--- src/rtl/message_fifo_arbiter.sv ---
// message_fifo_arbiter: round-robin frame arbiter sharing one message_fifo write port.
// Optional BODY idle timeout is built in when MSG_ARB_TIMEOUT_EN is defined.
module message_fifo_arbiter #(
  parameter int               N_REQ      = 4,
  parameter logic [7:0]       EVENT_BASE = 8'h10,
  parameter logic [N_REQ-1:0] LEN_MASK   = {N_REQ{1'b1}},
  parameter int               GAP_CYCLES = 2,
  parameter int               TIMEOUT    = 255
) (
  input  logic               clk,
  input  logic               rst_n,
  input  logic [N_REQ-1:0]   req_frame_valid_i,
  input  logic [8*N_REQ-1:0] req_data_i,
  input  logic [N_REQ-1:0]   req_data_latch_i,
  output logic [N_REQ-1:0]   req_grant_o,
  output logic [N_REQ-1:0]   req_ready_o,
  output logic [N_REQ-1:0]   req_abort_o,
  output logic [7:0]         seq_num_o,
  output logic [7:0]         fifo_in_data_o,
  output logic               fifo_in_data_latch_o,
  output logic               fifo_in_frame_valid_o,
  input  logic               fifo_in_overflow_i,
  output logic               fifo_populate_len_o
);

  localparam int IW = (N_REQ > 1) ? $clog2(N_REQ) : 1;
  localparam int GW = $clog2(GAP_CYCLES + 1);

  localparam logic [2:0] S_IDLE  = 3'd0;
  localparam logic [2:0] S_SOF   = 3'd1;
  localparam logic [2:0] S_HDR   = 3'd2;
  localparam logic [2:0] S_BODY  = 3'd3;
  localparam logic [2:0] S_END   = 3'd4;
  localparam logic [2:0] S_GAP   = 3'd5;
  localparam logic [2:0] S_DRAIN = 3'd6;

  logic [2:0]    state_q, state_d;
  logic [IW-1:0] idx_q, idx_d;
  logic [IW-1:0] rr_q, rr_d;
  logic [7:0]    seq_q, seq_d;
  logic [1:0]    hcnt_q, hcnt_d;
  logic [GW-1:0] gcnt_q, gcnt_d;
  logic          len_q, len_d;

  logic          cur_vld;
  logic          cur_lat;
  logic [7:0]    cur_data;
  logic          ovf_hit;
  logic          to_hit;
  logic          abort_hit;
  logic          pick_vld;
  logic [IW-1:0] pick_idx;
  logic [IW:0]   pick_j;

  assign cur_vld  = req_frame_valid_i[idx_q];
  assign cur_lat  = req_data_latch_i[idx_q];
  assign cur_data = req_data_i[{idx_q, 3'b000} +: 8];

  assign ovf_hit = fifo_in_overflow_i &
                   ((state_q == S_HDR) | (state_q == S_BODY));
  assign abort_hit = ovf_hit | to_hit;
  assign seq_num_o = seq_q;

`ifdef MSG_ARB_TIMEOUT_EN
  localparam int TW = (TIMEOUT > 1) ? $clog2(TIMEOUT) : 1;

  logic [TW-1:0] to_q, to_d;

  // Idle-cycle run length inside BODY; any strobe restarts it.
  always_comb begin
    to_d = '0;
    if (state_q == S_BODY && !cur_lat) begin
      to_d = to_q + 1'b1;
    end
  end

  assign to_hit = (state_q == S_BODY) & cur_vld & ~cur_lat &
                  (to_q == TW'(TIMEOUT - 1));

  always_ff @(posedge clk or negedge rst_n) begin
    if (!rst_n) begin
      to_q <= '0;
    end else begin
      to_q <= to_d;
    end
  end
`else
  logic unused_timeout;

  assign unused_timeout = (TIMEOUT != 0);
  assign to_hit = 1'b0;
`endif

  // Round-robin search starting at rr_q.
  always_comb begin
    pick_vld = 1'b0;
    pick_idx = '0;
    pick_j   = '0;
    for (int k = 0; k < N_REQ; k++) begin
      pick_j = {1'b0, rr_q} + (IW+1)'(k);
      if (pick_j >= (IW+1)'(N_REQ)) begin
        pick_j = pick_j - (IW+1)'(N_REQ);
      end
      if (!pick_vld && req_frame_valid_i[pick_j[IW-1:0]]) begin
        pick_vld = 1'b1;
        pick_idx = pick_j[IW-1:0];
      end
    end
  end

  always_comb begin
    state_d = state_q;
    idx_d   = idx_q;
    rr_d    = rr_q;
    seq_d   = seq_q;
    hcnt_d  = hcnt_q;
    gcnt_d  = gcnt_q;
    len_d   = len_q;
    unique case (state_q)
      S_IDLE: begin
        if (pick_vld) begin
          state_d = S_SOF;
          idx_d   = pick_idx;
          rr_d    = (pick_idx == IW'(N_REQ - 1)) ?
                    '0 : pick_idx + 1'b1;
        end
      end
      S_SOF: begin
        state_d = S_HDR;
        hcnt_d  = '0;
      end
      S_HDR: begin
        if (ovf_hit) begin
          state_d = S_DRAIN;
        end else if (hcnt_q == 2'd2) begin
          state_d = cur_vld ? S_BODY : S_END;
        end else begin
          hcnt_d = hcnt_q + 2'd1;
        end
      end
      S_BODY: begin
        if (abort_hit) begin
          state_d = S_DRAIN;
        end else if (!cur_vld) begin
          state_d = S_END;
        end
      end
      S_END: begin
        state_d = S_GAP;
        seq_d   = seq_q + 8'd1;
        len_d   = LEN_MASK[idx_q];
        gcnt_d  = '0;
      end
      S_DRAIN: begin
        if (!cur_vld) begin
          state_d = S_GAP;
          len_d   = 1'b0;
          gcnt_d  = '0;
        end
      end
      S_GAP: begin
        if (gcnt_q == GW'(GAP_CYCLES - 1)) begin
          state_d = S_IDLE;
        end else begin
          gcnt_d = gcnt_q + 1'b1;
        end
      end
      default: state_d = S_IDLE;
    endcase
  end

  always_comb begin
    req_grant_o           = '0;
    req_ready_o           = '0;
    req_abort_o           = '0;
    fifo_in_frame_valid_o = 1'b0;
    fifo_in_data_latch_o  = 1'b0;
    fifo_in_data_o        = '0;
    fifo_populate_len_o   = 1'b0;
    if (state_q != S_IDLE) begin
      req_grant_o[idx_q] = 1'b1;
    end
    if (abort_hit) begin
      req_abort_o[idx_q] = 1'b1;
    end
    case (state_q)
      S_SOF: begin
        fifo_in_frame_valid_o = 1'b1;
        fifo_in_data_o = EVENT_BASE + 8'(idx_q);
      end
      S_HDR: begin
        fifo_in_frame_valid_o = 1'b1;
        fifo_in_data_latch_o  = 1'b1;
        fifo_in_data_o = (hcnt_q == 2'd0) ? seq_q : 8'h00;
      end
      S_BODY: begin
        fifo_in_frame_valid_o = 1'b1;
        req_ready_o[idx_q]    = 1'b1;
        fifo_in_data_o        = cur_data;
        fifo_in_data_latch_o  = cur_vld & cur_lat;
      end
      S_GAP: begin
        fifo_populate_len_o = len_q & (gcnt_q < GW'(2));
      end
      default: ;
    endcase
  end

  always_ff @(posedge clk or negedge rst_n) begin
    if (!rst_n) begin
      state_q <= S_IDLE;
      idx_q   <= '0;
      rr_q    <= '0;
      seq_q   <= '0;
      hcnt_q  <= '0;
      gcnt_q  <= '0;
      len_q   <= 1'b0;
    end else begin
      state_q <= state_d;
      idx_q   <= idx_d;
      rr_q    <= rr_d;
      seq_q   <= seq_d;
      hcnt_q  <= hcnt_d;
      gcnt_q  <= gcnt_d;
      len_q   <= len_d;
    end
  end

endmodule

--- config.mk ---
export PLATFORM = asap7
export DESIGN_NAME = message_fifo_arbiter
export DESIGN_NICKNAME = d
export VERILOG_FILES = /design/src/rtl/message_fifo_arbiter.sv
export SDC_FILE = /design/constraint.sdc
export NUM_CORES = 1
export LEC_CHECK = 0
export ABC_CLOCK_PERIOD_IN_PS = 820
export BUFFER_PORTS_ARGS = -buffer_cell BUFx2_ASAP7_75t_R
export CAP_MARGIN = 10
export CORE_ASPECT_RATIO = 0.75
export CORE_MARGIN = 2
export CORE_UTILIZATION = 35
export CORNER = TC
export CTS_CLUSTER_SIZE = 12
export DETAILED_ROUTE_END_ITERATION = 8
export HOLD_SLACK_MARGIN = 5.0
export SYNTH_ARGS = -nofsm -noshare
export SYNTH_HDL_FRONTEND = slang
export SYNTH_SLANG_ARGS = --single-unit
--- constraint.sdc ---
# times in ps, capacitances in fF
create_clock -name clk -period 820 [get_ports clk]
set_clock_uncertainty 15 [all_clocks]
set_input_delay 246 -clock clk [delete_from_list [all_inputs] [get_ports clk]]
set_output_delay 246 -clock clk [all_outputs]
set_load 5 [all_outputs]
--- asap7_excerpts/config.mk ---
# Excerpt of asap7/config.mk
# The design's config.mk overrides what is set with ?=.
export DONT_USE_CELLS          = *x1p*_ASAP7* *xp*_ASAP7*
export DONT_USE_CELLS          += SDF* ICG*
export IO_PLACER_H             ?= M4
export IO_PLACER_V             ?= M5
export MIN_ROUTING_LAYER       ?= M2
export MIN_CLK_ROUTING_LAYER   ?= M4
export MAX_ROUTING_LAYER       ?= M7
--- asap7_excerpts/tech.lef ---
# Excerpt of asap7/lef/asap7_tech_1x_201209.lef
LAYER M1
  TYPE ROUTING ;
  DIRECTION VERTICAL ;
  PITCH 0.036 ;
  WIDTH 0.018 ;
END M1
LAYER M2
  TYPE ROUTING ;
  DIRECTION HORIZONTAL ;
  WIDTH 0.018 ;
  PITCH 0.045 0.036 ;
END M2
LAYER M3
  TYPE ROUTING ;
  DIRECTION VERTICAL ;
  PITCH 0.036 ;
  WIDTH 0.018 ;
END M3
LAYER M4
  TYPE ROUTING ;
  DIRECTION HORIZONTAL ;
  PITCH 0.048 ;
  WIDTH 0.024 ;
END M4
LAYER M5
  TYPE ROUTING ;
  DIRECTION VERTICAL ;
  PITCH 0.048 ;
  WIDTH 0.024 ;
END M5
LAYER M6
  TYPE ROUTING ;
  DIRECTION HORIZONTAL ;
  PITCH 0.064 ;
  WIDTH 0.032 ;
END M6
LAYER M7
  TYPE ROUTING ;
  DIRECTION VERTICAL ;
  PITCH 0.064 ;
  WIDTH 0.032 ;
  TYPE ROUTING ;
  DIRECTION VERTICAL ;
END M7
# Excerpt of asap7/lef/asap7sc7p5t_28_R_1x_220121a.lef
SITE asap7sc7p5t
  CLASS CORE ;
  SIZE 0.054 BY 0.270 ;
END asap7sc7p5t
--- asap7_excerpts/setRC.tcl ---
# Excerpt of asap7/setRC.tcl
# Resistance in kohm and capacitance in fF, per um of wire. Final timing uses extracted values instead.
set_layer_rc -layer M2 -resistance 4.62311E-02 -capacitance 1.84542E-01
set_layer_rc -layer M3 -resistance 3.63251E-02 -capacitance 1.53955E-01
set_layer_rc -layer M4 -resistance 2.03083E-02 -capacitance 1.89434E-01
set_layer_rc -layer M5 -resistance 1.93005E-02 -capacitance 1.71593E-01
set_layer_rc -layer M6 -resistance 1.18619E-02 -capacitance 1.76146E-01
set_layer_rc -layer M7 -resistance 1.25311E-02 -capacitance 1.47030E-01
set_wire_rc -signal -resistance 3.23151E-02 -capacitance 1.73323E-01
set_wire_rc -clock -resistance 5.13971E-02 -capacitance 1.44549E-01
--- asap7_excerpts/cells.lib ---
/* An excerpt, not the whole library; the values are those that the flow read. It holds, for a
   selection of cell families, the type with the most total area after synthesis of run 1. Some
   cells of the worst setup path after layout of run 1 are included. Delay tables are given for some
   arcs of that path, cut to the rows and columns near its slews and loads. Where several tables fit
   an arc's edges, the slowest sets its delay; tables that set no delay on this path are left out.
   Units and nominal conditions, the same in each file, are given once. Other cells, attributes and
   tables are omitted. */
/* asap7/lib/NLDM/asap7sc7p5t_AO_RVT_TT_nldm_211120.lib.gz */
library (asap7sc7p5t_AO_RVT_TT_nldm_211120) {
  delay_model : table_lookup;
  capacitive_load_unit (1,ff);
  leakage_power_unit : "1pW";
  time_unit : "1ps";
  voltage_unit : "1V";
  input_threshold_pct_fall : 50;
  input_threshold_pct_rise : 50;
  nom_temperature : 25;
  nom_voltage : 0.7;
  output_threshold_pct_fall : 50;
  output_threshold_pct_rise : 50;
  slew_lower_threshold_pct_fall : 10;
  slew_lower_threshold_pct_rise : 10;
  slew_upper_threshold_pct_fall : 90;
  slew_upper_threshold_pct_rise : 90;
  operating_conditions (PVT_0P7V_25C) {
    process : 1;
    temperature : 25;
    voltage : 0.7;
  }
  cell (AO21x1_ASAP7_75t_R) {
    area : 0.08748;
    leakage_power () {
      value : 121.333;
    }
    pin (Y) {
      direction : output;
      function : "(A1 * A2) + (B)";
      max_capacitance : 46.08;
    }
    pin (A1) {
      direction : input;
      capacitance : 0.556025;
    }
    pin (A2) {
      direction : input;
      capacitance : 0.57002;
    }
    pin (B) {
      direction : input;
      capacitance : 0.570737;
    }
  }
}
/* asap7/lib/NLDM/asap7sc7p5t_INVBUF_RVT_TT_nldm_220122.lib.gz */
library (asap7sc7p5t_INVBUF_RVT_TT_nldm_211120) {
  lu_table_template (delay_template_7x7_x1) {
    variable_1 : input_net_transition;
    variable_2 : total_output_net_capacitance;
  }
  cell (BUFx2_ASAP7_75t_R) {
    area : 0.0729;
    pin (Y) {
      direction : output;
      function : "A";
      max_capacitance : 92.16;
      timing () {
        related_pin : "A";
        timing_sense : positive_unate;
        timing_type : combinational;
        cell_fall (delay_template_7x7_x1) {
          index_1 ("5, 10, 20, 40");
          index_2 ("2.88, 5.76, 11.52");
          values ( \
            "21.5177, 26.7805, 36.4587", \
            "23.2247, 28.4881, 38.1668", \
            "26.8191, 32.0155, 41.7962", \
            "33.4216, 38.7057, 48.4234" \
          );
        }
      }
    }
    pin (A) {
      direction : input;
      capacitance : 0.534279;
    }
  }
}
/* asap7/lib/NLDM/asap7sc7p5t_OA_RVT_TT_nldm_211120.lib.gz */
library (asap7sc7p5t_OA_RVT_TT_nldm_211120) {
  lu_table_template (delay_template_7x7_x1) {
    variable_1 : input_net_transition;
    variable_2 : total_output_net_capacitance;
  }
  cell (OA211x2_ASAP7_75t_R) {
    area : 0.11664;
    leakage_power () {
      value : 158.446;
    }
    pin (Y) {
      direction : output;
      function : "(A1 * B * C) + (A2 * B * C)";
      max_capacitance : 92.16;
      timing () {
        related_pin : "B";
        timing_sense : positive_unate;
        timing_type : combinational;
        when : "(A1 * !A2 * C)";
        cell_rise (delay_template_7x7_x1) {
          index_1 ("20, 40");
          index_2 ("1.44, 2.88, 5.76");
          values ( \
            "30.5514, 34.6914, 41.607", \
            "35.2752, 39.3389, 46.2939" \
          );
        }
      }
      timing () {
        related_pin : "C";
        timing_sense : positive_unate;
        timing_type : combinational;
        when : "(A1 * A2 * B)";
        cell_fall (delay_template_7x7_x1) {
          index_1 ("20, 40");
          index_2 ("1.44, 2.88");
          values ( \
            "42.104, 46.1781", \
            "49.774, 53.8421" \
          );
        }
      }
    }
    pin (A1) {
      direction : input;
      capacitance : 0.488092;
    }
    pin (A2) {
      direction : input;
      capacitance : 0.516908;
    }
    pin (B) {
      direction : input;
      capacitance : 0.393812;
    }
    pin (C) {
      direction : input;
      capacitance : 0.404454;
    }
  }
  cell (OA21x2_ASAP7_75t_R) {
    area : 0.10206;
    pin (Y) {
      direction : output;
      function : "(A1 * B) + (A2 * B)";
      max_capacitance : 92.16;
      timing () {
        related_pin : "A2";
        timing_sense : positive_unate;
        timing_type : combinational;
        cell_fall (delay_template_7x7_x1) {
          index_1 ("5, 10, 20");
          index_2 ("1.44, 2.88");
          values ( \
            "23.7496, 27.2029", \
            "25.1128, 28.5773", \
            "28.2634, 31.7266" \
          );
        }
      }
    }
    pin (A1) {
      direction : input;
      capacitance : 0.554684;
    }
    pin (A2) {
      direction : input;
      capacitance : 0.584891;
    }
    pin (B) {
      direction : input;
      capacitance : 0.572654;
    }
  }
}
/* asap7/lib/NLDM/asap7sc7p5t_SEQ_RVT_TT_nldm_220123.lib */
library (asap7sc7p5t_SEQ_RVT_TT_nldm_220123) {
  cell (DFFASRHQNx1_ASAP7_75t_R) {
    area : 0.37908;
    leakage_power () {
      value : 288.555;
    }
    pin (QN) {
      direction : output;
      function : "IQN";
      max_capacitance : 46.08;
    }
    pin (CLK) {
      direction : input;
      capacitance : 0.462899;
    }
    pin (D) {
      direction : input;
      capacitance : 0.561679;
    }
    pin (RESETN) {
      direction : input;
      capacitance : 0.73979;
    }
    pin (SETN) {
      direction : input;
      capacitance : 1.07945;
    }
    ff (IQN,IQNN) {
      clear : "!SETN";
      clocked_on : "CLK";
      next_state : "!D";
      preset : "!RESETN";
    }
  }
}
/* asap7/lib/NLDM/asap7sc7p5t_SIMPLE_RVT_TT_nldm_211120.lib.gz */
library (asap7sc7p5t_SIMPLE_RVT_TT_nldm_211120) {
  lu_table_template (delay_template_7x7_x1) {
    variable_1 : input_net_transition;
    variable_2 : total_output_net_capacitance;
  }
  cell (NAND2x1_ASAP7_75t_R) {
    area : 0.08748;
    pin (Y) {
      direction : output;
      function : "(!A) + (!B)";
      max_capacitance : 46.08;
      timing () {
        related_pin : "B";
        timing_sense : negative_unate;
        timing_type : combinational;
        cell_rise (delay_template_7x7_x1) {
          index_1 ("20, 40, 80");
          index_2 ("0.72, 1.44");
          values ( \
            "13.3084, 16.7799", \
            "17.7759, 22.5123", \
            "24.1527, 30.6965" \
          );
        }
      }
    }
    pin (A) {
      direction : input;
      capacitance : 0.990183;
    }
    pin (B) {
      direction : input;
      capacitance : 0.990331;
    }
  }
  cell (NOR2x1_ASAP7_75t_R) {
    area : 0.08748;
    pin (Y) {
      direction : output;
      function : "(!A * !B)";
      max_capacitance : 46.08;
      timing () {
        related_pin : "B";
        timing_sense : negative_unate;
        timing_type : combinational;
        cell_fall (delay_template_7x7_x1) {
          index_1 ("20, 40, 80");
          index_2 ("1.44, 2.88");
          values ( \
            "14.8341, 19.867", \
            "19.5744, 26.2043", \
            "25.9605, 35.1044" \
          );
        }
      }
    }
    pin (A) {
      direction : input;
      capacitance : 1.00136;
    }
    pin (B) {
      direction : input;
      capacitance : 1.01718;
    }
  }
}
# ---- Yosys cells after proc, flatten, opt, wreduce, memory -nomap -nowiden
# Cells that the tools add are included.
dict set report word_totals {
  out_inout_bits 31
  wordCells 125
  latchBits 0
  regBits 20
  mem_bits_rw 0
  mem_count 0
  rom_bits 0
  in_bits 43
}
dict set report op_classes {
  eq_ne 17
  shift 1
  multipliers 0
  div_mod_pow 0
  n_lt_le_gt_ge 11
  mux 54
  n_bitwise 4
  reduce_logical 19
  n_addsub 12
}
# cell count
set ops {}
lappend ops {{variable part select 32 x 6 -> 8 bit} 1}
lappend ops {{two-way mux 2 bit} 13}
lappend ops {{two-way mux 3 bit} 8}
lappend ops {{one-hot mux 8 bit (3 select lines)} 1}
lappend ops {{one-hot mux 3 bit (7 select lines)} 1}
lappend ops {{less-than comparator 2 x 3 -> 1 bit (second input constant)} 5}
lappend ops {{two-way mux 1 bit} 15}
lappend ops {{binary-select mux 1 bit (select 2 bit)} 7}
lappend ops {{two-way mux 4 bit} 3}
lappend ops {{inequality test 2 bit (second input constant)} 6}
lappend ops {{equality test 3 bit (second input constant)} 3}
lappend ops {{greater-or-equal comparator 3 bit (second input constant)} 3}
lappend ops {{adder 8 x 1 -> 8 bit (second input constant)} 1}
lappend ops {{two-way mux 8 bit} 1}
lappend ops {{subtractor 2 x 1 -> 2 bit (second input constant)} 4}
lappend ops {{adder 2 x 1 -> 2 bit (second input constant)} 3}
lappend ops {{adder 2 x 2 -> 3 bit (second input constant)} 2}
lappend ops {{adder 5 x 2 -> 6 bit (first input constant)} 1}
lappend ops {{equality test 3 x 2 -> 1 bit (second input constant)} 2}
lappend ops {{one-hot mux 2 bit (3 select lines)} 1}
lappend ops {{AND reduction 3 bit} 2}
lappend ops {{nonzero test 3 bit} 2}
lappend ops {{AND reduction 5 bit} 1}
lappend ops {{equality test 2 bit (second input constant)} 2}
lappend ops {{other kinds (20)} 30}

# ---- Logic depth before layout (Yosys ltp)
# Gate-level depths: netlist of run 1.
dict set report depth {
  ltp_word 16
  mapped_depth 7
  ltp_nobuf 5
}

# ---- Worst setup path before layout of run 1
# OpenSTA, ideal clock, no wires.
dict set report synth_path {
  kind {input port to output port}
  from {in req_frame_valid_i[2]}
  to {out fifo_in_data_latch_o}
  required_ps 559.0
  stages 6
  arrival_time_ps 403.6
  path_buffers 1
  setup_slack_ps 155.4
  cell_sequence {BUFx2 -> NAND2x1 -> OA211x2 -> NOR2x1 -> OA211x2 -> OA21x2}
}
dict set report synth_between {
  elab_chain_cells 4
}
# element line_no
set synth_lines {}
lappend synth_lines {{from (decl)} 12} ;# input logic [N_REQ-1:0] req_frame_valid_i,
lappend synth_lines {{binary-select mux 1 bit (select 2 bit)} 55} ;# assign cur_vld = req_frame_valid_i[idx_q];
lappend synth_lines {{two-way mux 1 bit (implied by the code)} 55}
lappend synth_lines {{bitwise AND 1 bit} 200} ;# fifo_in_data_latch_o = cur_vld & cur_lat;
lappend synth_lines {{one-hot mux 1 bit (2 select lines)} 186} ;# case (state_q)
lappend synth_lines {{to (decl)} 20} ;# output logic fifo_in_data_latch_o,
# No other way between the ends. The select of a mux whose other input is x is not followed.

# ---- Worst setup path in the final report of run 1
# Ends and elaborated chain as after synthesis.

# ---- Cells and area after synthesis of run 1, for the excerpt's cell types
# lib_cell count total_area_um2
set synth_cells_by_type {}
lappend synth_cells_by_type {DFFASRHQNx1 20 7.582}
lappend synth_cells_by_type {AO21x1 23 2.012}
lappend synth_cells_by_type {OA211x2 15 1.750}
lappend synth_cells_by_type {OA21x2 14 1.429}
lappend synth_cells_by_type {BUFx2 14 1.021}
lappend synth_cells_by_type {NAND2x1 11 0.962}
lappend synth_cells_by_type {NOR2x1 4 0.350}
lappend synth_cells_by_type {{types not in the excerpt (21)} 127 11.504}
lappend synth_cells_by_type {total 228 26.608}

# ---- Worst setup path after layout of run 1, arc by arc
# Extracted parasitics: loads include the wires, and delays are computed at the effective capacitance, not at the whole load.
dict set report layout_path_start {
  kind {input port to output port}
  input_arrival_ps 246.0
}
# lib_cell arc edges wire_delay_in_ps in_slew_ps load_fF arc_delay_ps
set layout_path_arcs {}
lappend layout_path_arcs {BUFx2 {A -> Y} {fall -> fall} 0.0 0.2 5.62 24.6}
lappend layout_path_arcs {NAND2x1 {B -> Y} {fall -> rise} 0.6 24.4 0.62 13.8}
lappend layout_path_arcs {OA211x2 {B -> Y} {rise -> rise} 0.1 32.6 3.58 39.2}
lappend layout_path_arcs {NOR2x1 {B -> Y} {rise -> fall} 0.3 26.4 2.07 18.7}
lappend layout_path_arcs {OA211x2 {C -> Y} {fall -> fall} 0.1 22.5 0.82 41.3}
lappend layout_path_arcs {OA21x2 {A2 -> Y} {fall -> fall} 0.1 13.2 0.57 24.0}
lappend layout_path_arcs {BUFx2 {A -> Y} {fall -> fall} 0.0 10.4 5.30 27.4}
dict set report layout_capture {
  arrival_time_ps 436.8
  required_ps 559.0
  setup_slack_ps 122.2
}

==> run summary, run 1 <==
Critical R2R Capture -> seq_num_o[7]$_DFFE_PN0P_
most common cell after layout, fill and taps aside -> BUFx2
post-synthesis sequential area ratio -> 28.5%
GRT Residual Overflow -> 0
cts hold-fix bufs -> 0
commonest cells after routing, fill and taps aside -> BUFx2 (76), INVx1 (32), AO21x1 (23), DFFASRHQNx1 (20), TIEHIx1 (20)
Power Density -> 7910 nW/µm²
synth top area cells -> DFFASRHQNx1 (28%), AO21x1 (7.6%), OA211x2 (6.6%)
Hold Crit Depth -> 1
Final Cell Area -> 33.9 µm²
Crit path arrival time -> 437 ps
antenna fix cells -> 0
M4 WL post-DR -> 67 µm
Site Rows -> 27
synth unique cells -> 28
I/O pin count -> 74
M3 WL -> 313 µm
number of detailed-route iterations in the first pass -> 3
f_max -> 1430 MHz
fin crit share -> 85.1%
H-tree levels -> 1
Slew HR -> 56.0%
Worst path max stage delay -> 41 ps
Iteration-0 DRC Markers -> 73
Hold Path End -> len_q$_DFFE_PN0P_
total die area -> 162 µm²
worst r2r src -> state_q[0]$_DFFE_PN0P_
synthesized area per cell -> 0.117 µm²
DP Worst Slack -> 123 ps
CP Max Fanout -> 6
DP Wirelength -> 597 µm
fill count -> 423
maximum capacitance violations -> 0
total clock sinks -> 20
placed cell areas -> 33.5 µm²
WL final -> 732 µm
clock latency on the worst-skew pair -> 47 ps
RSZ-0062 raised after global routing -> no
Clock Path Buffers -> 2
Worst Hold Launch -> len_q$_DFFE_PN0P_
layout cell share with drive strength beyond 1 -> 47.1%
Die Span X -> 14.1 µm
flop2flop setup slack -> 450 ps
Global Route Usage Sum -> 5.34%
Pwr Total -> 0.000268 W
Synth Warn # -> 1
CP required -> 559 ps
Synth Cell Area -> 26.6 µm²
cts repair resizes -> 0
area added between synthesis and finish -> 27.3%
vias per cell -> 6.50
status -> complete, no violations
Synth area leader -> DFFASRHQNx1
crit-path cells -> BUFx2, NAND2x1, OA211x2, NOR2x1, OA211x2, OA21x2, BUFx2
register area -> 7.58 µm²
max-slew violations -> 0
Yosys reg bits -> 20
crit path launch type -> primary input
worst hold-check path type -> register to register
ANT nets after route -> 0
area of the multi-input gates -> 16.5 µm²
# port buffers -> 73
IR drop worst, VDD -> 0.00169 V
first-pass GRT wire length -> 1.13 mm
type of destination of the critical path -> output port
Reg clk slew, reported paths -> 36 ps
Final min period -> 698 ps
final setup fails -> 0
Cells after Synth -> 228
Post-CTS Repair Setup Buffers -> 0
routed wire length per instance -> 2.00 µm
largest net degree at the start of global routing -> 25
critical path's slowest cell -> OA211x2
CP Buf/Inv Count -> 2
CTS tree -> done
CP Class -> primary input to output port
setup ws final -> 122 ps
endpoints failing hold -> 0
gp weighted congestion -> 0.579
CTS Buf Count -> 3
Finished Layout Cells -> 366
die height -> 11.6 µm
routed via count -> 2380
placed cell count -> 362
Register-to-Register Path Depth -> 5
CP top delay family -> compound AO/OA/AOI/OAI gates
Clk Tree Root Cell -> BUFx2
vias in the first global route -> 2168
# nets final -> 356
Slew @ Worst Pin -> 141 ps
leakage power -> 25.5 nW
total negative setup slack -> 0 ps
M2 Routed Length -> 280 µm
DRC viols -> 0
post-synth top area share -> 28.5%
Core Area -> 72.8 µm²
Initial Utilization -> 36.5%
[power breakdown]
part	internal (W)	switching, W
clock network	0.00000787	0.00000916
registers	0.0000428	0.0000220
logic	0.0000862	0.0000999
total	0.000137	0.000131
[routing by layer]
metal | vias to the layer above | GRT usage [%] | share of wire (%)
M6 | 0 | 0 | 0
M7 | - | 0 | 0
M1 | 942 | - | -
M2 | 1246 | 11.7 | 38
M4 | 61 | 2.34 | 9.2
M5 | 0 | 2.92 | 9.6
M3 | 131 | 9.38 | 43
[stage by stage]
stage | utilization, % | hold WS (ps)
after floorplan | - | 40.1
after global placement | 46.0 | 42.5
after detailed placement | 46.0 | 44.7
after CTS | 46.5 | 43.0
after global routing | 46.5 | 46.1
final | 46.5 | 43.0
[how the worst max path moves through the flow]
stage / start / slack, ps / depth (start not counted) / end
final: req_frame_valid_i[2] / 122 / 7 / fifo_in_data_latch_o
after CTS: req_frame_valid_i[2] / 122 / 7 / fifo_in_data_latch_o
after global routing: req_frame_valid_i[2] / 117 / 7 / fifo_in_data_latch_o
after floorplan: req_frame_valid_i[2] / 155 / 6 / fifo_in_data_latch_o
after global placement: req_frame_valid_i[2] / 128 / 7 / fifo_in_data_latch_o
after detailed placement: req_frame_valid_i[2] / 123 / 7 / fifo_in_data_latch_o
[synth_stat cells, drive strengths merged]
library cell  number
TIEHI              1
AO221              5
AND3              13
INV               33
NAND2             11
AOI221             2
AND2              19
NOR3               1
NOR2               4
OR5                1
AOI211             1
AND4               6
AND5               1
OR4                3
OR3                6
OA21              14
OR2               13
XNOR2              6
OAI21              4
BUF               14
OA211             15
DFFASRHQN         20
AO32               5
OA22               2
AO21              23
AOI21              5
[final cells by class]
type | instances | area share, %
tie cells | 20 | 2.58
multi-input cells | 160 | 48.7
clock buffers | 4 | 1.16
repair buffers | 75 | 16.2
flip-flops and latches | 20 | 22.4
inverters | 33 | 4.30
well taps | 54 | 4.65
[cells by family (layout without fill, tap and decap cells)]
logic type                Yosys count  count (layout)  share of synthesized area (%)
and+or+nand+nor                    78              78                           26.6
AOI/OAI and AO/OA                  76              76                           31.7
buffers and inverters              47             112                           9.32
DFF                                20              20                           28.5
xor gates and xnor gates            6               6                           3.73
other                               1              20                          0.164
[state kept, by name, indices dropped and copies added (netlist names)]
| signal | cells |
|---|---|
| hcnt_q | 2 |
| len_q | 1 |
| rr_q | 2 |
| gcnt_q | 2 |
| seq_num_o | 8 |
| state_q | 3 |
| idx_q | 2 |
(Power assumes the default switching activity.)
==> run 2, diff against run 1 <==
--- a/config.mk
+++ b/config.mk
@@ -17,2 +17,3 @@
 export HOLD_SLACK_MARGIN = 5.0
+export SETUP_SLACK_MARGIN = 40.0
 export SYNTH_ARGS = -nofsm -noshare
--- a/constraint.sdc
+++ b/constraint.sdc
@@ -5,2 +5,2 @@
 set_output_delay 246 -clock clk [all_outputs]
-set_load 5 [all_outputs]
+set_load 1 [all_outputs]
==> run 2 against run 1 <==
Register-to-register slack worse by 3 ps; clock power is 26% lower; sequential power hardly changed; largest power group unchanged; first-iteration DRC count is 18% lower; setup slack better by 9.4 ps; total power is 11% lower; largest cell class unchanged; final cell count is 0.27% lower; critical endpoint unchanged; sequential share of layout area is 0.12 points higher; sequential cell count stayed put; count of clock-buffer cells in the layout is 1 lower.
==> run summary, run 2 (synthesis results as in run 1) <==
I/O pin count -> 74 (unchanged)
M2 GRT Util -> 12.0% (+0.32 points)
Iteration-0 DRC Markers -> 60 (-18%)
cts hold-fix bufs -> 0 (unchanged)
layout cell share with drive strength beyond 1 -> 46.9% (-0.17 points)
Comb pwr share -> 67.6% (-1.9 points)
Slew @ Worst Pin -> 138 ps (-2.42 ps)
total clock sinks -> 20 (unchanged)
max reg flops -> 8 (unchanged)
largest net degree at the start of global routing -> 25 (unchanged)
Die Span X -> 14.1 µm (unchanged)
Clk pwr share -> 5.3% (-1.1 points)
first-pass GRT wire length -> 1.12 mm (-0.71%)
CP required -> 559 ps (about the same)
Crit path arrival time -> 427 ps (-9 ps)
status -> complete, no violations
gp weighted congestion -> 0.579 (about the same)
Core Area -> 72.8 µm² (unchanged)
most common cell after layout, fill and taps aside -> BUFx2
CTS Buf Count -> 3 (unchanged)
DP Wirelength -> 602 µm (+0.79%)
fin crit share -> 83.9% (-1.1 points)
routing usage on M3 -> 9.29% (-0.092 points)
crit path launch type -> primary input
max-slew violations -> 0 (unchanged)
Post-CTS Repair Setup Buffers -> 0 (unchanged)
type of destination of the critical path -> output port
CP Class -> primary input to output port
# nets final -> 356 (unchanged)
antenna fix cells -> 0 (unchanged)
Pwr Total -> 0.000239 W (-11%)
Net Sw Frac -> 44.5% (-4.4 points)
f_max -> 1450 MHz (+1.4%)
WL final -> 731 µm (-0.14%)
grt M4 use -> 2.22% (-0.12 points)
final core occ -> 46.3% (-0.24 points)
vias in the first global route -> 2099 (-3.2%)
GRT Residual Overflow -> 0 (unchanged)
Clk Tree Root Cell -> BUFx2
CP Max Fanout -> 6 (unchanged)
area added between synthesis and finish -> 26.7%
die height -> 11.6 µm (unchanged)
routed via count -> 2403 (+0.97%)
routed wire length per instance -> 2.00 µm (+0.14%)
Power Density -> 7080 nW/µm² (-10%)
Final min period -> 688 ps (-9.42 ps)
sw power -> 0.000106 W (-19%)
CTS tree -> done
Slew HR -> 56.8% (+0.76 points)
total negative setup slack -> 0 ps (unchanged)
sequential share of power -> 27.2% (+3.0 points)
most used routing layer in global routing -> M2
total die area -> 162 µm² (unchanged)
Global Route Usage Sum -> 5.29% (-0.059 points)
RSZ-0062 raised after global routing -> no
Final Cell Area -> 33.7 µm² (-0.52%)
Power Internal -> 0.000132 W (-3.4%)
placed cell areas -> 33.5 µm² (unchanged)
ANT nets after route -> 0 (unchanged)
# port buffers -> 73 (unchanged)
vias per cell -> 6.58 (+1.2%)
H-tree levels -> 1 (unchanged)
number of detailed-route iterations in the first pass -> 2 (-1)
leakage power -> 25.3 nW (-0.94%)
IR drop worst, VDD -> 0.00161 V (-4.7%)
Site Rows -> 27 (unchanged)
DRC viols -> 0 (unchanged)
Finished Layout Cells -> 365 (-0.27%)
maximum capacitance violations -> 0 (unchanged)
worst hold-check path type -> register to register
Initial Utilization -> 36.5% (unchanged)
commonest cells after routing, fill and taps aside -> BUFx2 (76), INVx1 (32), AO21x1 (23), DFFASRHQNx1 (20), TIEHIx1 (20)
cts repair resizes -> 0 (unchanged)
Reg clk slew, reported paths -> 35 ps (about the same)
placed cell count -> 362 (unchanged)
Clock Path Buffers -> 2 (unchanged)
clock latency on the worst-skew pair -> 47 ps (about the same)
endpoints failing hold -> 0 (unchanged)
final setup fails -> 0 (unchanged)
run 2: cell count changes in the layout (fill, tap and decap cells not counted), sizes merged:
| cell | before | now |
|---|---|---|
| BUF | 79 | 78 |
run 2: layout make-up:
cell class	instances	area, µm²
Inverter	33	1.46
Multi-Input combinational cell	160	16.5
Sequential cell	20	7.58
Tie cell	20	0.875
Clock buffer	3	0.219
Tap cell	54	1.57
Timing Repair Buffer	75	5.50
Fill cell	427	39.1
run 2: critical path, cell delays in order:
cell     delay (ps)
BUFx2            25
NAND2x1          14
OA211x2          39
NOR2x1           18
OA211x2          41
OA21x2           24
BUFx2            20
run 2: worst paths after layout:
path	start	end	slack [ps]	cells past startpoint
setup / recovery	req_frame_valid_i[2]	fifo_in_data_latch_o	132	7
hold / removal	len_q$_DFFE_PN0P_	len_q$_DFFE_PN0P_	42	1
setup reg to reg	state_q[0]$_DFFE_PN0P_	seq_num_o[7]$_DFFE_PN0P_	447	5
hold reg to reg	len_q$_DFFE_PN0P_	len_q$_DFFE_PN0P_	42	1
max in group asynchronous	rst_n	idx_q[1]$_DFFE_PN0P_	576	1
min in group asynchronous	rst_n	seq_num_o[6]$_DFFE_PN0P_	188	1
run 2: per-layer routing:
layer | vias up | wire length, µm | share of wire (%)
M3 | 150 | 311 | 43
M6 | 0 | 0 | 0
M2 | 1255 | 293 | 40
M1 | 941 | - | -
M5 | 0 | 59 | 8.1
M7 | - | 0 | 0
M4 | 57 | 66 | 9.0
run 2: through the flow:
| stage | worst slack [ps] | hold slack [ps] |
|---|---|---|
| global placement | 135 | 42.5 |
| detailed placement | 132 | 44.3 |
| finish | 132 | 42.2 |
| floorplan | 164 | 40.1 |
| global route | 124 | 46.2 |
| CTS | 131 | 42.9 |
run 2: power by group through the flow:
| stage | Combinational, W | Clock, W | Sequential [W] |
|---|---|---|---|
| final | 0.000161 | 0.0000126 | 0.0000648 |
| after global routing | 0.000170 | 0.0000134 | 0.0000661 |
| after CTS | 0.000162 | 0.0000128 | 0.0000646 |
| after detailed placement | 0.000162 | 0 | 0.0000655 |
| after global placement | 0.000163 | 0 | 0.0000655 |
| after floorplan | 0.000139 | 0 | 0.0000554 |
==> run 3, diff against run 2 <==
Settings changed: ABC_CLOCK_PERIOD_IN_PS 820 to 720.
Clock period 820 ps to 720 ps, I/O delays scaled along.
==> run 3 against run 2 <==
First-iteration DRC count grew 23%; total power increased by 14%; clock power grew 14%; combinational power is 14% higher; sequential cell count is the same; sequential share of layout area is the same; design area unchanged; hold slack worse by 0.84 ps; setup slack got worse by 54 ps; critical endpoint is now fifo_in_data_o[0]; largest power group unchanged; highest routed layer unchanged.
==> run summary, run 3 (synthesis results as in run 1) <==
max reg flops -> 8 (unchanged)
total clock sinks -> 20 (unchanged)
DP Worst Slack -> 91.4 ps (-40.2 ps)
crit-path cells -> INVx1, AO21x1, OR2x2, OA211x2, AO221x1, BUFx2
Clk Tree Root Cell -> BUFx2
Die Span X -> 14.1 µm (unchanged)
layout cell share with drive strength beyond 1 -> 46.9% (unchanged)
I/O pin count -> 74 (unchanged)
Clock Path Buffers -> 2 (unchanged)
type of destination of the critical path -> output port
cts hold-fix bufs -> 0 (unchanged)
vias in the first global route -> 2125 (+1.2%)
Finished Layout Cells -> 365 (unchanged)
CP Class -> register to output port
total die area -> 162 µm² (unchanged)
endpoints failing hold -> 0 (unchanged)
status -> complete, no violations
crit path launch type -> register
Worst path max stage delay -> 120 ps (+79 ps)
critical path's slowest cell -> DFFASRHQNx1
CP required -> 489 ps (-70 ps)
max-slew violations -> 0 (unchanged)
vias per cell -> 6.59 (about the same)
Site Rows -> 27 (unchanged)
# port buffers -> 73 (unchanged)
CTS Buf Count -> 3 (unchanged)
DRC viols -> 0 (unchanged)
leakage power -> 25.3 nW (unchanged)
worst hold-check path type -> register to register
most common cell after layout, fill and taps aside -> BUFx2
RSZ-0062 raised after global routing -> no
Core Area -> 72.8 µm² (unchanged)
CTS tree -> done
final setup fails -> 0 (unchanged)
# nets final -> 356 (unchanged)
first-pass GRT wire length -> 1.13 mm (+0.27%)
GRT Residual Overflow -> 0 (unchanged)
cts repair resizes -> 0 (unchanged)
CP top delay family -> flip-flops
CP Buf/Inv Count -> 2 (unchanged)
clock latency on the worst-skew pair -> 47 ps (about the same)
f_max -> 1560 MHz
H-tree levels -> 1 (unchanged)
routed wire length per instance -> 1.99 µm (-0.55%)
Iteration-0 DRC Markers -> 74 (+23%)
routed via count -> 2405 (+0.083%)
gp weighted congestion -> 0.592 (+2.2%)
fin crit share -> 89.3%
Slew @ Worst Pin -> 139 ps (+0.803 ps)
ANT nets after route -> 0 (unchanged)
Post-CTS Repair Setup Buffers -> 0 (unchanged)
area added between synthesis and finish -> 26.7% (unchanged)
antenna fix cells -> 0 (unchanged)
largest net degree at the start of global routing -> 25 (unchanged)
die height -> 11.6 µm (unchanged)
Global Route Usage Sum -> 5.32% (+0.035 points)
Initial Utilization -> 36.5% (unchanged)
CP Max Fanout -> 19 (+13)
setup ws final -> 77.2 ps (-54.4 ps)
Reg clk slew, reported paths -> 34 ps (about the same)
WL final -> 727 µm (-0.55%)
IR drop worst, VDD -> 0.00164 V (+2.1%)
placed cell count -> 362 (unchanged)
total negative setup slack -> 0 ps (unchanged)
Slew HR -> 56.5% (-0.25 points)
fill count -> 405 (-5.2%)
number of detailed-route iterations in the first pass -> 4 (+2)
DP Wirelength -> 597 µm (-0.78%)
Final min period -> 643 ps
commonest cells after routing, fill and taps aside -> BUFx2 (76), INVx1 (32), AO21x1 (23), DFFASRHQNx1 (20), TIEHIx1 (20)
maximum capacitance violations -> 0 (unchanged)
Power Density -> 8050 nW/µm² (+14%)
Crit path arrival time -> 412 ps (-16 ps)
==> run 3: cell counts in the layout (fill, tap and decap cells not counted) <==
Identical to the previous run, type by type.
==> run 3: worst paths after layout <==
check                                       startpoint                        to  slack [ps]  depth (start not counted)
worst max-delay path              idx_q[0]$_DFFE_PN0P_         fifo_in_data_o[0]          77                          6
worst min-delay path                 len_q$_DFFE_PN0P_         len_q$_DFFE_PN0P_          41                          1
worst max register to register  state_q[1]$_DFFE_PN0P_  seq_num_o[7]$_DFFE_PN0P_         351                          5
worst min register to register       len_q$_DFFE_PN0P_         len_q$_DFFE_PN0P_          41                          1
max in group asynchronous                        rst_n      idx_q[0]$_DFFE_PN0P_         507                          1
min in group asynchronous                        rst_n  seq_num_o[6]$_DFFE_PN0P_         157                          1
==> run 3: stage by stage <==
stage / cell area (µm²) / util [%] / hold slack, ps / total power, W
global placement: 33.5 / 46.0 / 42.5 / 0.000260
detailed placement: 33.5 / 46.0 / 42.7 / 0.000259
finish: 33.7 / 46.3 / 41.3 / 0.000272
CTS: 33.7 / 46.3 / 42.1 / 0.000273
floorplan: 27.4 / - / 40.1 / 0.000222
global route: 33.7 / 46.3 / 43.8 / 0.000284
==> run 3: layer usage <==
| layer | wire length, µm | share of wire [%] | up-vias | global-route usage, % |
|---|---|---|---|---|
| M6 | 0 | 0 | 0 | 0 |
| M1 | - | - | 941 | - |
| M7 | 0 | 0 | - | 0 |
| M3 | 324 | 45 | 147 | 9.80 |
| M5 | 61 | 8.4 | 0 | 2.62 |
| M2 | 270 | 37 | 1259 | 11.3 |
| M4 | 70 | 9.6 | 58 | 2.34 |
==> run 3: worst register-to-register path, delay by kind of cell (launching register included) <==
kind                   cells  stage delay [ps]
flip-flops                 1               97
buffers and inverters      1               55
XOR/XNOR                   1               14
AND/OR/NAND/NOR            3              171
==> run 3: cell type report <==
cell class	count	area, µm²	area share (%)
clock buffers	3	0.219	0.649
inverters	33	1.46	4.33
repair buffers	75	5.50	16.3
well taps	54	1.57	4.67
flip-flops and latches	20	7.58	22.5
multi-input cells	160	16.5	49.0
tie cells	20	0.875	2.60
==> run 3: report_power, final <==
group | internal (W) | switching (W) | total (W)
Sequential | 0.0000488 | 0.0000246 | 0.0000734
Clock | 0.00000437 | 0.00000998 | 0.0000144
Combinational | 0.0000975 | 0.0000862 | 0.000184
